`src/rtl/udt_state_table.sv`:
```
// Multi-channel UDT connection state manager: per-channel lifecycle FSM,
// idle-expiration counters, and a coalescing round-robin notification stream.
module udt_state_table #(
  parameter int unsigned         CHANNELS    = 4,
  parameter int unsigned         CH_W        = 2,
  parameter logic [CHANNELS-1:0] CLIENT_MASK = '0,
  parameter int unsigned         EXP_LIMIT   = 16
) (
  input  logic                  core_clk,
  input  logic                  core_rst_n,
  input  logic                  evt_valid_i,
  output logic                  evt_ready_o,
  input  logic [CH_W-1:0]       evt_chan_i,
  input  logic [2:0]            evt_code_i,
  input  logic [CHANNELS-1:0]   rsp_i,
  input  logic                  tick_i,
  output logic [8*CHANNELS-1:0] udt_state_o,
  output logic                  err_o,
  output logic                  state_valid_o,
  input  logic                  state_ready_i,
  output logic [CH_W-1:0]       state_chan_o,
  output logic [7:0]            state_o
);

  localparam logic [7:0] LISTENING  = 8'h01;
  localparam logic [7:0] CONNECTING = 8'h02;
  localparam logic [7:0] CONNECTED  = 8'h04;
  localparam logic [7:0] CLOSING    = 8'h08;
  localparam logic [7:0] SHUTDOWN   = 8'h10;
  localparam logic [7:0] BROCKEN    = 8'h20;

  localparam logic [2:0] EV_OPEN       = 3'd0;
  localparam logic [2:0] EV_HS_REQ     = 3'd1;
  localparam logic [2:0] EV_HS_RSP     = 3'd2;
  localparam logic [2:0] EV_CLOSE      = 3'd3;
  localparam logic [2:0] EV_PEER_CLOSE = 3'd4;
  localparam logic [2:0] EV_CLOSE_DONE = 3'd5;
  localparam logic [2:0] EV_BREAK      = 3'd6;

  localparam logic [7:0]    EXP_CNT  = 8'(EXP_LIMIT);
  localparam logic [CH_W:0] CHAN_END = (CH_W+1)'(CHANNELS);

  logic                  accept;
  logic                  chan_ok;
  logic                  ev_legal;
  logic                  evt_hit;
  logic                  reject;
  logic                  sel_client;
  logic [7:0]            sel_state;
  logic [7:0]            ev_next;
  logic [8*CHANNELS-1:0] st_nxt;
  logic [CHANNELS-1:0]   changed;
  logic [7:0]            cnt_q   [CHANNELS];
  logic [7:0]            cnt_nxt [CHANNELS];
  logic [CHANNELS-1:0]   pend_q;
  logic [CHANNELS-1:0]   pend_nxt;
  logic [CH_W-1:0]       last_q;
  logic [CH_W-1:0]       lo_idx;
  logic [CH_W-1:0]       hi_idx;
  logic [CH_W-1:0]       gnt_idx;
  logic                  lo_hit;
  logic                  hi_hit;
  logic                  load;
  logic                  gnt_take;
  logic [7:0]            gnt_state;

  // Decode the incoming event against the addressed channel's current state.
  always_comb begin
    accept     = evt_valid_i & evt_ready_o;
    chan_ok    = ({1'b0, evt_chan_i} < CHAN_END);
    sel_state  = SHUTDOWN;
    sel_client = 1'b0;
    ev_legal   = 1'b0;
    ev_next    = SHUTDOWN;
    for (int c = 0; c < int'(CHANNELS); c++) begin
      if (CH_W'(c) == evt_chan_i) begin
        sel_state  = udt_state_o[8*c +: 8];
        sel_client = CLIENT_MASK[c];
      end
    end
    case (evt_code_i)
      EV_OPEN: begin
        ev_legal = (sel_state == SHUTDOWN);
        ev_next  = sel_client ? CONNECTING : LISTENING;
      end
      EV_HS_REQ: begin
        ev_legal = (sel_state == LISTENING) && !sel_client;
        ev_next  = CONNECTED;
      end
      EV_HS_RSP: begin
        ev_legal = (sel_state == CONNECTING) && sel_client;
        ev_next  = CONNECTED;
      end
      EV_CLOSE: begin
        ev_legal = (sel_state == LISTENING) || (sel_state == CONNECTING) ||
                   (sel_state == CONNECTED);
        ev_next  = CLOSING;
      end
      EV_PEER_CLOSE: begin
        ev_legal = (sel_state == CONNECTED);
        ev_next  = CLOSING;
      end
      EV_CLOSE_DONE: begin
        ev_legal = (sel_state == CLOSING);
        ev_next  = SHUTDOWN;
      end
      EV_BREAK: begin
        ev_legal = (sel_state != SHUTDOWN);
        ev_next  = BROCKEN;
      end
      default: begin
        ev_legal = 1'b1;
        ev_next  = SHUTDOWN;
      end
    endcase
    evt_hit = accept & chan_ok;
    reject  = accept & (~chan_ok | ~ev_legal);
  end

  // Per-channel next state and expiration counter; an event on a channel masks its expiry.
  always_comb begin
    st_nxt  = udt_state_o;
    changed = '0;
    for (int c = 0; c < int'(CHANNELS); c++) begin
      if (evt_hit && (CH_W'(c) == evt_chan_i)) begin
        if (ev_legal) st_nxt[8*c +: 8] = ev_next;
      end else if ((udt_state_o[8*c +: 8] == CONNECTED) && (cnt_q[c] == EXP_CNT)) begin
        st_nxt[8*c +: 8] = BROCKEN;
      end
      changed[c] = (st_nxt[8*c +: 8] != udt_state_o[8*c +: 8]);
      if (changed[c] || (udt_state_o[8*c +: 8] != CONNECTED)) begin
        cnt_nxt[c] = '0;
      end else if (rsp_i[c]) begin
        cnt_nxt[c] = '0;
      end else if (tick_i && (cnt_q[c] != EXP_CNT)) begin
        cnt_nxt[c] = cnt_q[c] + 8'd1;
      end else begin
        cnt_nxt[c] = cnt_q[c];
      end
    end
  end

  // Round-robin pick of the next pending channel, starting after the last grant.
  always_comb begin
    load      = ~state_valid_o | state_ready_i;
    lo_hit    = 1'b0;
    hi_hit    = 1'b0;
    lo_idx    = '0;
    hi_idx    = '0;
    gnt_state = '0;
    for (int c = int'(CHANNELS) - 1; c >= 0; c--) begin
      if (pend_q[c]) begin
        lo_hit = 1'b1;
        lo_idx = CH_W'(c);
        if (CH_W'(c) > last_q) begin
          hi_hit = 1'b1;
          hi_idx = CH_W'(c);
        end
      end
    end
    gnt_idx  = hi_hit ? hi_idx : lo_idx;
    gnt_take = load & lo_hit;
    for (int c = 0; c < int'(CHANNELS); c++) begin
      if (CH_W'(c) == gnt_idx) gnt_state = udt_state_o[8*c +: 8];
      pend_nxt[c] = (pend_q[c] & ~(gnt_take && (CH_W'(c) == gnt_idx))) | changed[c];
    end
  end

  // Channel states, counters, event handshake and error pulse.
  always_ff @(posedge core_clk or negedge core_rst_n) begin
    if (!core_rst_n) begin
      udt_state_o <= {CHANNELS{SHUTDOWN}};
      evt_ready_o <= 1'b0;
      err_o       <= 1'b0;
      for (int c = 0; c < int'(CHANNELS); c++) cnt_q[c] <= '0;
    end else begin
      udt_state_o <= st_nxt;
      evt_ready_o <= 1'b1;
      err_o       <= reject;
      for (int c = 0; c < int'(CHANNELS); c++) cnt_q[c] <= cnt_nxt[c];
    end
  end

  // Pending flags and the notification output register.
  always_ff @(posedge core_clk or negedge core_rst_n) begin
    if (!core_rst_n) begin
      pend_q        <= '0;
      last_q        <= CH_W'(CHANNELS - 1);
      state_valid_o <= 1'b0;
      state_chan_o  <= '0;
      state_o       <= '0;
    end else begin
      pend_q <= pend_nxt;
      if (load) begin
        state_valid_o <= lo_hit;
        if (lo_hit) begin
          state_chan_o <= gnt_idx;
          state_o      <= gnt_state;
          last_q       <= gnt_idx;
        end
      end
    end
  end

endmodule

```
`config.mk`:
```
export PLATFORM = ihp-sg13g2
export DESIGN_NAME = udt_state_table
export DESIGN_NICKNAME = d
export VERILOG_FILES = /design/src/rtl/udt_state_table.sv
export SDC_FILE = /design/constraint.sdc
export NUM_CORES = 1
export LEC_CHECK = 0
export ABC_AREA = 1
export BUFFER_PORTS_ARGS = -buffer_cell sg13g2_buf_1
export CORE_MARGIN = 20
export CORE_UTILIZATION = 60
export CTS_CLUSTER_DIAMETER = 150
export DETAILED_ROUTE_END_ITERATION = 8
export GPL_TIMING_DRIVEN = 1
export PLACE_DENSITY = 0.83
export SYNTH_ARGS = -nofsm -noshare
export SYNTH_HDL_FRONTEND = slang
export SYNTH_SLANG_ARGS = --single-unit
```
`constraint.sdc`:
```
create_clock -name core_clk -period 3.5 [get_ports core_clk]
set_input_delay 0.35 -clock core_clk [delete_from_list [all_inputs] [get_ports core_clk]]
set_output_delay 0.35 -clock core_clk [all_outputs]
set_load 0.03 [all_outputs]
```
### After elaboration in Yosys (flattened, before gate mapping)

Index checks and enable logic that the tools add are counted.

| word-level totals | value |
|---|---|
| logic and storage cells | 162 |
| register bits | 83 |
| input port bits | 14 |

| operators by class | value |
|---|---|
| equal/unequal tests | 38 |
| $add $sub $neg | 4 |
| muxes and demuxes | 55 |
| bitwise operators | 18 |
| reduce and logical (&&, ||, !) cells | 32 |
| $lt $le $gt $ge | 3 |

Operators with widths:

| kind | count |
|---|---|
| $mux W8 | 32 |
| $eq A8 B3 Y1 const B | 5 |
| $eq A8 B5 Y1 const B | 5 |
| $ne A8 B5 Y1 const B | 5 |
| $add A8 B1 Y8 const B | 4 |
| $ne A8 B3 Y1 const B | 4 |
| $ne A8 B8 Y1 | 4 |
| $pmux W6 S4 | 1 |
| $mux W2 | 11 |
| $logic_and A1 B1 Y1 | 16 |
| $reduce_bool A3 Y1 | 4 |
| $mux W1 | 10 |
| $eq A3 B3 Y1 const B | 3 |
| $eq A2 B2 Y1 const A | 4 |
| $eq A8 B1 Y1 const B | 1 |
| $eq A8 B2 Y1 const B | 1 |
| $eq A8 B4 Y1 const B | 1 |
| $and A1 B1 Y1 | 7 |
| $pmux W1 S7 | 1 |
| $eq A3 B2 Y1 const B | 2 |
| $logic_or A1 B1 Y1 | 6 |
| $not A1 Y1 | 6 |
| $or A1 B1 Y1 | 5 |
| $eq A1 B2 Y1 const A | 2 |
| other kinds (7) | 10 |

### Longest topological paths before layout

Gate-level depths: netlist of run 1.

| depth | value |
|---|---|
| depth after elaboration | 14 |
| gate-level depth with buffers | 22 |

### Worst setup path after synthesis of run 1

No wires, ideal clock.

| timing | value |
|---|---|
| kind | input to register |
| start | in evt_chan_i[0] |
| end | reg pend_q[3] |
| stages on the path | 19 |
| path buffers | 5 |
| path slack | 1.645 ns |
| data required time | 3.378 ns |
| arrival time | 1.733 ns |
| cells stage by stage | buf_16 buf_16 nand3_1 nand2_2 nor2_2 nand2_2 nor2_2 nor2b_2 nor2b_2 nor2_2 nand2_2 buf_8 buf_8 nand3_1 nand3_1 nor2b_1 nand3_1 buf_8 nand2b_1 |

| between the ends | value |
|---|---|
| longest elaborated chain between the ends | 13 |
| elaborated cells on any way between the ends | 22 |
| those cells by class | eq/ne (10); mux (7); bitwise (1); reduce/logical (4) |

RTL lines:

| item | line | source |
|---|---|---|
| start, declared | 13 | `input logic [CH_W-1:0] evt_chan_i,` |
| $logic_not A2 Y1 | 76 | `if (CH_W'(c) == evt_chan_i) begin` |
| $mux W8 (4 in series) | 76 |  |
| $eq A8 B1 Y1 or $eq A8 B2 Y1 (tied branches) | 87, 95 |  |
| $logic_or A1 B1 Y1 (2 in series) | 95 | `ev_legal = (sel_state == LISTENING) \|\| (sel_state == CONNECTING) \|\|` |
| $pmux W1 S7 | 81 | `case (evt_code_i)` |
| $mux W8 | 126 | `if (ev_legal) st_nxt[8*c +: 8] = ev_next;` |
| $mux W8 (*) | 125 | `if (evt_hit && (CH_W'(c) == evt_chan_i)) begin` |
| $ne A8 B8 Y1 (*) | 130 | `changed[c] = (st_nxt[8*c +: 8] != udt_state_o[8*c +: 8]);` |
| $or A1 B1 Y1 (*) | 165 | `pend_nxt[c] = (pend_q[c] & ~(gnt_take && (CH_W'(c) == gnt_idx))) \| changed[c];` |
| named net pend_nxt[3] | 56 | `logic [CHANNELS-1:0] pend_nxt;` |
| end signal, assigned | 193 | `pend_q <= pend_nxt;` |
| end, declared | 55 | `logic [CHANNELS-1:0] pend_q;` |

The timed path passes the listed nets; every way through them passes the cells marked *.
A chain may end at the register's enable or synchronous reset.

### Final worst setup path of run 1

| timing | value |
|---|---|
| start | in evt_chan_i[0] |
| end | reg cnt_q[27] in the netlist's numbering |

| between the ends | value |
|---|---|
| longest elaborated chain between the ends | 14 |
| elaborated cells on any way between the ends | 24 |
| those cells by class | eq/ne (10); mux (8); reduce/logical (6) |

RTL lines:

| item | line | source |
|---|---|---|
| $logic_not A2 Y1 | 76, 125 |  |
| $mux W8 (4 in series) | 76 |  |
| $eq A8 B1 Y1 or $eq A8 B2 Y1 (tied branches) | 87, 95 |  |
| $logic_or A1 B1 Y1 (2 in series) | 95 |  |
| $pmux W1 S7 | 81 |  |
| $mux W8 | 126 |  |
| $mux W8 (*) | 125 |  |
| $ne A8 B8 Y1 (*) | 130 |  |
| $logic_or A1 B1 Y1 (*) | 131 | `if (changed[c] \|\| (udt_state_o[8*c +: 8] != CONNECTED)) begin` |
| $reduce_bool A3 Y1 (no source line) or $mux W8 (tied branches) | -- |  |
| end, declared | 53 | `logic [7:0] cnt_q [CHANNELS];` |

Every way passes the cells marked *; elsewhere a longest branch is shown, timed or not.

==> results of run 1 <==
-- power groups by stage --
stage	Sequential, mW	Clock (mW)	Combinational, mW
after detailed placement	1.60	0	0.762
after CTS	1.58	0.626	0.769
after global placement	1.59	0	0.740
final	1.58	0.618	0.770
after global routing	1.60	0.665	0.847
after floorplan	1.68	0	0.419
-- final cells by class --
type	count	area share
Clock inverter	13	0.007172
Clock buffer	17	0.03972
Multi-Input combinational cell	462	0.4257
Inverter	91	0.05204
Timing Repair Buffer	85	0.06252
Sequential cell	83	0.4121
Tie cell	1	0.0007356
-- cells by family (layout without fill, tap and decap cells) --
group	after synthesis	in the layout	share of synthesized area
flops	83	83	0.4480
compound gates	58	58	0.05878
buf+inv	108	206	0.08836
other cells	1	1	0.0007997
simple gates	375	375	0.3577
xor+xnor	29	29	0.04638
-- cell usage in the layout, fill, tap and decap left out, types with 2 or more instances in the layout --
master,Yosys,final
a21o_1,2,2
a21oi_1,28,28
and2_1,3,3
buf_1,7,85
buf_8,4,16
dfrbpq_1,83,83
inv_1,87,100
inv_4,3,3
nand2_1,104,104
nand2_2,13,13
nand2b_1,12,12
nand3_1,48,48
nand3b_1,2,2
nand4_1,7,7
nor2_1,98,98
nor2_2,22,22
nor2b_1,12,12
nor2b_2,12,12
nor3_1,22,22
nor3_2,8,8
nor4_1,11,11
o21ai_1,28,28
xnor2_1,22,22
xor2_1,7,7
-- path summary, 6_finish.rpt --
check / end / slack (ns) / startpoint
worst max-delay path: cnt_q[27] / 0.98 / evt_chan_i[0]
worst min-delay path: state_valid_o / 0.27 / state_ready_i
worst max register to register: cnt_q[27] / 1.09 / udt_state_o[7]
worst min register to register: state_chan_o[1] / 0.29 / state_chan_o[1]
max in group asynchronous: udt_state_o[17] / 2.40 / core_rst_n
min in group asynchronous: state_o[3] / 0.32 / core_rst_n
-- state kept, by name, indices dropped and copies added (netlist names) --
name / count
last_q: 2
pend_q: 4
err_o: 1
state_o: 8
state_chan_o: 2
udt_state_o: 32
cnt_q: 32
evt_ready_o: 1
state_valid_o: 1
-- stage by stage --
step | total power, mW | area [µm²] | hold slack [ns] | util | cells
3_3_place_gp | 2.333 | 9404 | 0.2776 | 0.6557 | 722
3_5_place_dp | 2.358 | 9404 | 0.2798 | 0.6557 | 722
5_1_grt | 3.110 | 9867 | 0.2417 | 0.6879 | 752
4_1_cts | 2.979 | 9867 | 0.2422 | 0.6879 | 752
2_1_floorplan | 2.097 | 9076 | 0.2883 | - | 654
6_report | 2.971 | 9867 | 0.2653 | 0.6879 | 752
-- worst min-delay path: stages --
cell	delay, ns
buf_1	0.05
nand2b_1	0.08
nand2_1	0.08
-- per-layer routing --
layer   track usage  routed length, µm  vias to the layer above  share of wire
Metal5    0.0005369                 60                        -         0.0033
Metal4     0.008120               1197                        8          0.065
Metal3       0.1416               7703                      192           0.42
Metal2       0.2460               9344                     2089           0.51
Metal1            -                  -                     2317              -
==> flow_metrics.py, run 1 <==
metrics = {
    "clock_tree": {
        "clk_latency_ns": 0.34,
        "cts_tree": "done",
        "cts_root_buf": "buf_4",
        "cts.htree.levels": 4,
        "ctsHoldBuffers": 0,
        "path_clk_slew_ns": 0.03,
        "cts_resized": 0,
        "cts_sinks": 83,
        "cts_setup_buffers": 0,
        "clock_path_buffers": 2,
        "cts-buffers-inserted": 17,
    },
    "synth": {
        "synth_commonest_cells": "nand2_1 (104), nor2_1 (98), inv_1 (87), dfrbpq_1 (83), nand3_1 (48)",
        "synthesis.area_um2": 9076,
        "syn_inst": 654,
        "seq_area_frac_synth": 0.4480,
        "synth_top_flop_cell": "dfrbpq_1",
        "yosysMostFrequentCell": "nand2_1",
        "synth_cell_types": 30,
        "synth_top_area_frac": 0.4480,
        "ys_seq_elements": 83,
        "synth_warnings": 1,
        "synth_area_leader_cell": "dfrbpq_1",
        "synth_fp_nets": 668,
        "avgSynthCellArea_um2": 13.88,
        "synthTopCellsByArea": "dfrbpq_1 (45%), nand2_1 (8.3%), nor2_1 (7.8%)",
    },
    "timing": {
        "fin_crit_ns": 2.523,
        "setup_violations": 0,
        "clock_skew_ns": 0.004523,
        "finalCritPeriodShare": 0.7207,
        "max_slew_margin": 0.8014,
        "slew_violations": 0,
        "fmax_mhz": 396.4,
        "hold_viol": 0,
        "fin_ws_ns": 0.9774,
        "rsz0062_at_grt": "false",
        "drv_fanout": 1,
        "tns_ns": 0,
        "tightestPinTransition_ns": 0.4980,
    },
    "critical_path": {
        "cp_slowest_cell": "nand3_1",
        "path_class": "in -> reg",
        "cp.depth": 21,
        "worstPathRequired_ns": 3.70,
        "critPathBufInv": 4,
        "critPathMaxStageDelay_ns": 0.41,
        "crit_path_start_kind": "primary input",
        "crit_top_cell": "nor2_2",
        "cp_max_fo": 8,
        "critical_path.top_delay_family": "simple AND/OR/NAND/NOR gates",
        "reg2reg_depth": 20,
        "cp_cell_sequence": "buf_1 > buf_1 > nor2_2 > nand2_1 > nand2_1 > nor2_2 > nand2_2 > nor2_2 > nor2b_2 > nor2b_2 > nor2_2 > nand2_2 > buf_1 > buf_1 > nand2_2 > nor2_1 > nor2b_2 > nand2_1 > nor2_2 > nand3_1 > nor2_2",
        "worstPathArrival_ns": 2.72,
        "end_kind": "flop",
    },
    "place": {
        "hpwl_um": 14680,
        "gp_congestion": 0.4887,
        "dp_worst_setup_slack_ns": 0.6835,
        "place.port_buffers": 58,
    },
    "drt": {
        "drtPass1Iterations": 4,
        "routedWlPerCell_um": 24.34,
        "drt_iter0_drc": 333,
        "final_antenna_net_count": 0,
        "route.detailed.drc": 0,
        "viasPerCell": 6.125,
        "via_count": 4606,
        "routed_wl_um": 18310,
    },
    "floorplan": {
        "tap_cells": 0,
        "dieArea_um2": 26560,
        "design.portCount": 59,
        "coreArea_um2": 14340,
        "die_w_um": 163.0,
        "rows": 31,
        "initial_core_util": 0.6328,
        "die_h_um": 163.0,
    },
    "layout": {
        "multi_input_area_um2": 4200,
        "seqCellArea_um2": 4066,
        "syn_to_final_growth_pct": 8.717,
        "nets": 755,
        "antennaDiodeCount": 0,
        "nFillCells": 742,
        "drive_gt1_frac": 0.1011,
    },
    "outcome": {
        "failed_checks": "fanout limit",
        "status": "finished, violations left",
    },
    "grt": {
        "grt_max_degree": 17,
        "grt_pass1_wl_um": 29060,
        "track_usage": 0.09573,
        "grt_pass1_vias": 4565,
        "overflow": 0,
        "antenna_found_initial": 0,
    },
    "pwr": {
        "power.internal_mw": 2.075,
        "cellPowerDensity_nw_per_um2": 301.1,
        "clkPwrFrac": 0.208,
        "pwr-share-seq": 0.533,
        "p_comb_frac": 0.259,
        "swShare": 0.3016,
        "irDropWorstVdd_uv": 6338,
        "p_sw_mw": 0.8962,
        "p_leak_nw": 322.1,
    },
    "job": {
        "cap_viol_max_count": 0,
    },
    "worst_hold_path": {
        "hold_depth": 3,
        "hold_class": "in -> reg",
    },
}
Power figures use the tool's default switching activity.
==> run 2, diff against run 1 <==
- CORE_UTILIZATION: 60 -> 54
- PLACE_DENSITY: 0.83 -> 0.79
- clock period: 3.5 -> 2.2 ns (I/O delays scaled with it)
==> flow_metrics.py, run 2 (synthesized netlist as in run 1, its figures left out) <==
metrics = {
    "outcome": {
        "status": "finished, violations left",
        "failed_checks": "fanout limit",
    },
    "floorplan": {
        "dieArea_um2": 28780,
        "coreArea_um2": 16110,
        "initial_core_util": 0.5635,
        "die_w_um": 169.6,
        "die_h_um": 169.6,
        "design.portCount": 59,
        "tap_cells": 0,
        "rows": 33,
    },
    "drt": {
        "wl_metal2_um": 9478,
        "drtPass1Iterations": 4,
        "routedWlPerCell_um": 23.92,
        "wl_metal3_um": 7838,
        "route.metal4.wl_um": 920,
        "drt_iter0_drc": 292,
        "via_count": 4581,
        "routed_wl_um": 18250,
        "final_antenna_net_count": 0,
        "viasPerCell": 6.004,
        "route.detailed.drc": 0,
    },
    "pwr": {
        "power.internal_mw": 3.310,
        "pwr-share-seq": 0.533,
        "p_comb_frac": 0.259,
        "irDropWorstVdd_uv": 7091,
        "swShare": 0.2987,
        "cellPowerDensity_nw_per_um2": 470.6,
        "p_leak_nw": 424.4,
        "p_sw_mw": 1.410,
        "clkPwrFrac": 0.208,
    },
    "grt": {
        "track_usage": 0.08744,
        "overflow": 0,
        "grt_pass1_wl_um": 28940,
        "grt_pass1_vias": 4564,
        "antenna_found_initial": 0,
        "metal2_usage": 0.2255,
        "grt_max_degree": 17,
        "busiest_layer": "Metal2",
        "metal3_usage": 0.1340,
        "grt_use_metal4": 0.001440,
    },
    "critical_path": {
        "path_class": "reg -> reg",
        "worstPathRequired_ns": 2.41,
        "crit_path_start_kind": "flop",
        "end_kind": "flop",
        "reg2reg_depth": 21,
        "worstPathArrival_ns": 2.18,
        "cp_max_fo": 8,
    },
    "layout": {
        "antennaDiodeCount": 0,
        "largest_registers": "cnt_q x32, udt_state_o x32, state_o x8",
        "nFillCells": 871,
        "stdcell_count": 763,
        "design_area_um2": 10030,
        "final_util": 0.6228,
        "final_cell_mix": "nand2_1 (104), inv_1 (100), nor2_1 (98)",
        "nets": 766,
        "drive_gt1_frac": 0.1114,
        "mostFrequentLayoutCell": "nand2_1",
        "syn_to_final_growth_pct": 10.54,
    },
    "clock_tree": {
        "clock_path_buffers": 2,
        "cts_root_buf": "buf_4",
        "cts-buffers-inserted": 17,
        "ctsHoldBuffers": 0,
        "cts_tree": "done",
        "path_clk_slew_ns": 0.04,
        "cts_sinks": 83,
        "clk_latency_ns": 0.33,
        "cts.htree.levels": 4,
    },
    "worst_hold_path": {
        "hold_depth": 3,
        "hold_class": "in -> reg",
    },
    "place": {
        "place.port_buffers": 58,
        "placed_cell_area_um2": 9556,
        "gp_congestion": 0.5172,
        "placed_cells": 732,
        "hpwl_um": 14770,
    },
    "timing": {
        "fmax_mhz": 509.2,
        "finalCritPeriodShare": 0.8926,
        "hold_viol": 0,
        "setup_violations": 0,
        "drv_fanout": 1,
        "slew_violations": 0,
        "rsz0062_at_grt": "false",
        "fin_crit_ns": 1.964,
        "clock_skew_ns": 0.007983,
        "tightestPinTransition_ns": 0.3548,
        "max_slew_margin": 0.8585,
    },
    "job": {
        "cap_viol_max_count": 0,
    },
}
[run 2: cell count changes in the layout (fill, tap and decap cells not counted), sizes merged]
cell	delta
buf	+11
[run 2: cell type report]
cell class	instances	area [µm²]	share of cell area
repair buffers	96	782.0	0.07795
tie cells	1	7.258	0.0007235
clock buffers	17	391.9	0.03907
clock inverters	13	70.76	0.007054
flip-flops and latches	83	4066	0.4053
inverters	91	513.5	0.05118
multi-input cells	462	4200	0.4187
[run 2: stage by stage]
| stage | setup TNS [ns] | hold WS (ns) | worst slack (ns) | total power [mW] |
|---|---|---|---|---|
| after global placement | -0.01681 | 0.2784 | -0.004141 | 3.718 |
| after CTS | 0 | 0.1123 | 0.1586 | 4.727 |
| after global routing | 0 | 0.1134 | 0.01207 | 4.933 |
| after floorplan | 0 | 0.2883 | 0.4753 | 3.336 |
| after detailed placement | -0.5683 | 0.2812 | -0.08397 | 3.747 |
| final | 0 | 0.1219 | 0.2363 | 4.721 |
[run 2: power groups by stage]
stage          clock network, mW  registers, mW  logic, mW
3_3_place_gp                   0           2.53       1.18
5_1_grt                     1.05           2.54       1.34
3_5_place_dp                   0           2.54       1.21
6_report                   0.982           2.52       1.22
2_1_floorplan                  0           2.67      0.667
4_1_cts                    0.992           2.52       1.22
[run 2: path summary, 6_finish.rpt]
| kind | start | endpoint | slack (ns) |
|---|---|---|---|
| worst max-delay path | udt_state_o[20] | cnt_q[30] | 0.24 |
| worst min-delay path | state_ready_i | state_valid_o | 0.12 |
| worst max register to register | udt_state_o[20] | cnt_q[30] | 0.24 |
| worst min register to register | state_chan_o[0] | state_chan_o[0] | 0.29 |
| max in group asynchronous | core_rst_n | udt_state_o[17] | 1.38 |
| min in group asynchronous | core_rst_n | udt_state_o[5] | 0.14 |
[run 2: timing repair]
action                                  4_1_cts  5_1_grt
endpoints found under the setup margin        0        8
resized for setup                             0        1
setup buffers                                 0        1
[run 2: critical path, cell delays in order (launching register included)]
cell and delay, ns:
dfrbpq_1 0.22, inv_1 0.10, nand2_1 0.06, nand2_1 0.04, nand2_1 0.05, nand2_1 0.06, nand2_2 0.08, nor2b_2 0.07
nand2_1 0.07, nor2b_2 0.06, nor2b_2 0.07, nor2_2 0.10, nand2_2 0.12, buf_8 0.11, nand2_2 0.06, inv_4 0.05
nand3_1 0.04, nand2_1 0.09, nor2_2 0.08, nand3_1 0.12, buf_8 0.13, nor2_2 0.05
[run 2: routing by layer]
layer | part of all wire | vias up
Metal1 | - | 2335
Metal5 | 0.00060 | -
Metal4 | 0.050 | 2
Metal3 | 0.43 | 165
Metal2 | 0.52 | 2079
==> run 3, diff against run 2 <==
- ABC_AREA: 1 -> not set
- CAP_MARGIN: not set -> 20
- CORE_UTILIZATION: 54 -> 53
- PLACE_DENSITY: 0.79 -> 0.78
==> flow_metrics.py, run 3 <==
metrics = {
    "timing": {
        "setup_violations": 0,
        "rsz0062_at_grt": "false",
        "max_slew_margin": 0.8410,
        "finalCritPeriodShare": 0.9426,
        "tightestPinTransition_ns": 0.3986,
        "slew_violations": 0,
        "clock_skew_ns": 0.008177,
        "hold_viol": 0,
        "fmax_mhz": 482.2,
        "drv_fanout": 1,
        "fin_crit_ns": 2.074,
        "tns_ns": 0,
    },
    "synth": {
        "synth_top_flop_cell": "dfrbpq_1",
        "synth_cell_types": 33,
        "synth_area_leader_cell": "dfrbpq_1",
        "synth_top_area_frac": 0.4674,
        "ys_seq_elements": 83,
        "synth_warnings": 1,
        "synth_fp_nets": 530,
        "synthTopCellsByArea": "dfrbpq_1 (47%), xnor2_1 (4.0%), o21ai_1 (3.8%)",
        "seq_area_frac_synth": 0.4674,
        "synth_commonest_cells": "dfrbpq_1 (83), o21ai_1 (36), nand2_1 (32), nor2_1 (29)",
        "yosysMostFrequentCell": "dfrbpq_1",
        "avgSynthCellArea_um2": 16.86,
        "synthesis.area_um2": 8700,
        "syn_inst": 516,
    },
    "floorplan": {
        "initial_core_util": 0.5463,
        "design.portCount": 59,
        "coreArea_um2": 15930,
        "die_h_um": 168.1,
        "rows": 33,
        "die_w_um": 168.1,
        "dieArea_um2": 28260,
        "tap_cells": 0,
    },
    "clock_tree": {
        "cts.htree.levels": 4,
        "cts_tree": "done",
        "clk_latency_ns": 0.34,
        "cts-buffers-inserted": 17,
        "ctsHoldBuffers": 0,
        "cts_sinks": 83,
        "path_clk_slew_ns": 0.04,
        "clock_path_buffers": 2,
        "cts_resized": 0,
        "cts_setup_buffers": 0,
        "cts_root_buf": "buf_4",
    },
    "critical_path": {
        "end_kind": "flop",
        "worstPathRequired_ns": 2.39,
        "crit_top_cell": "buf_1",
        "cp_max_fo": 8,
        "cp_cell_sequence": "buf_1 > buf_1 > buf_1 > mux2_1 > or4_1 > a21oi_1 > nand3_1 > buf_1 > a221oi_1 > a221oi_1 > buf_1 > nor4_1",
        "crit_path_start_kind": "primary input",
        "path_class": "in -> reg",
        "cp_slowest_cell": "buf_1",
        "r2r_slack_ns": 0.26,
        "worstPathArrival_ns": 2.26,
        "critPathMaxStageDelay_ns": 0.20,
    },
    "layout": {
        "nets": 619,
        "final_cell_mix": "buf_1 (100), dfrbpq_1 (83), inv_1 (39)",
        "largest_registers": "cnt_q x32, udt_state_o x32, state_o x8",
        "drive_gt1_frac": 0.06981,
        "mostFrequentLayoutCell": "buf_1",
        "antennaDiodeCount": 0,
        "nFillCells": 810,
        "syn_to_final_growth_pct": 10.39,
    },
    "drt": {
        "route.metal4.wl_um": 1171,
        "route.detailed.drc": 0,
        "routed_wl_um": 18390,
        "final_antenna_net_count": 0,
        "routedWlPerCell_um": 29.86,
        "wl_metal3_um": 8106,
        "via_count": 4208,
        "drt_iter0_drc": 299,
        "top_layer": "Metal5",
        "viasPerCell": 6.831,
        "drtPass1Iterations": 5,
        "wl_metal2_um": 9067,
    },
    "place": {
        "hpwl_um": 14360,
        "place.port_buffers": 58,
        "gp_congestion": 0.5724,
    },
    "grt": {
        "grt_pass1_wl_um": 28680,
        "overflow": 0,
        "grt_pass1_vias": 4251,
        "grt_max_degree": 17,
        "track_usage": 0.08891,
        "antenna_found_initial": 0,
    },
    "pwr": {
        "p_leak_nw": 447.0,
        "cellPowerDensity_nw_per_um2": 445.1,
        "finalPower_mw": 4.275,
        "irDropWorstVdd_uv": 6399,
    },
    "worst_hold_path": {
        "hold_class": "in -> reg",
    },
    "job": {
        "cap_viol_max_count": 0,
    },
    "outcome": {
        "status": "finished, violations left",
        "failed_checks": "fanout limit",
    },
}
-- run 3: logic make-up after synthesis --
kind of cell,synth area share
DFF,0.4674
xor gates and xnor gates,0.05173
muxes,0.06215
and+or+nand+nor,0.2378
AOI/OAI and AO/OA,0.1259
buffers and inverters,0.05423
other,0.0008343
-- run 3: worst paths after layout --
kind,from,to,cells past startpoint
setup reg to reg,udt_state_o[27],cnt_q[25],9
hold / removal,state_ready_i,state_valid_o,2
min in group asynchronous,core_rst_n,state_o[0],2
hold reg to reg,state_chan_o[0],state_chan_o[0],2
setup / recovery,evt_chan_i[1],cnt_q[25],12
max in group asynchronous,core_rst_n,cnt_q[4],4
-- run 3: area by class of cell --
cell class              count  area [µm²]  area share
multi-input cells         371        4155      0.4326
clock buffers              17       391.9     0.04081
inverters                  26       141.5     0.01474
flip-flops and latches     83        4066      0.4234
repair buffers            105       771.1     0.08029
tie cells                   1       7.258   0.0007557
clock inverters            13       70.76    0.007368
-- run 3: through the flow --
step / setup slack, ns / utilization / cell area, µm² / hold WS (ns) / instances
finish: 0.1263 / 0.6030 / 9604 / 0.04647 / 616
global placement: -0.07770 / 0.5739 / 9141 / 0.2810 / 586
floorplan: 0.4902 / - / 8700 / 0.2802 / 516
CTS: 0.1926 / 0.6030 / 9604 / 0.03117 / 616
global route: 0.03784 / 0.6030 / 9604 / 0.02933 / 616
detailed placement: -0.1576 / 0.5739 / 9141 / 0.2942 / 586
-- run 3: critical path: cells and delay by family --
family	cells	cell delay, ns
AND/OR/NAND/NOR	3	0.45
buffers and inverters	5	0.92
AO/OA/AOI/OAI	3	0.49
multiplexers	1	0.18
-- run 3: routing by layer --
metal | vias to the layer above | global-route usage
Metal4 | 9 | 0.005642
Metal1 | 2078 | -
Metal2 | 1938 | 0.2204
Metal5 | - | 0
Metal3 | 183 | 0.1398
-- run 3: where the power goes --
part           switching [mW]  total, mW  internal (mW)
Sequential             0.0926       2.33           2.24
Clock                   0.425      0.991          0.566
Combinational           0.627      0.950          0.323
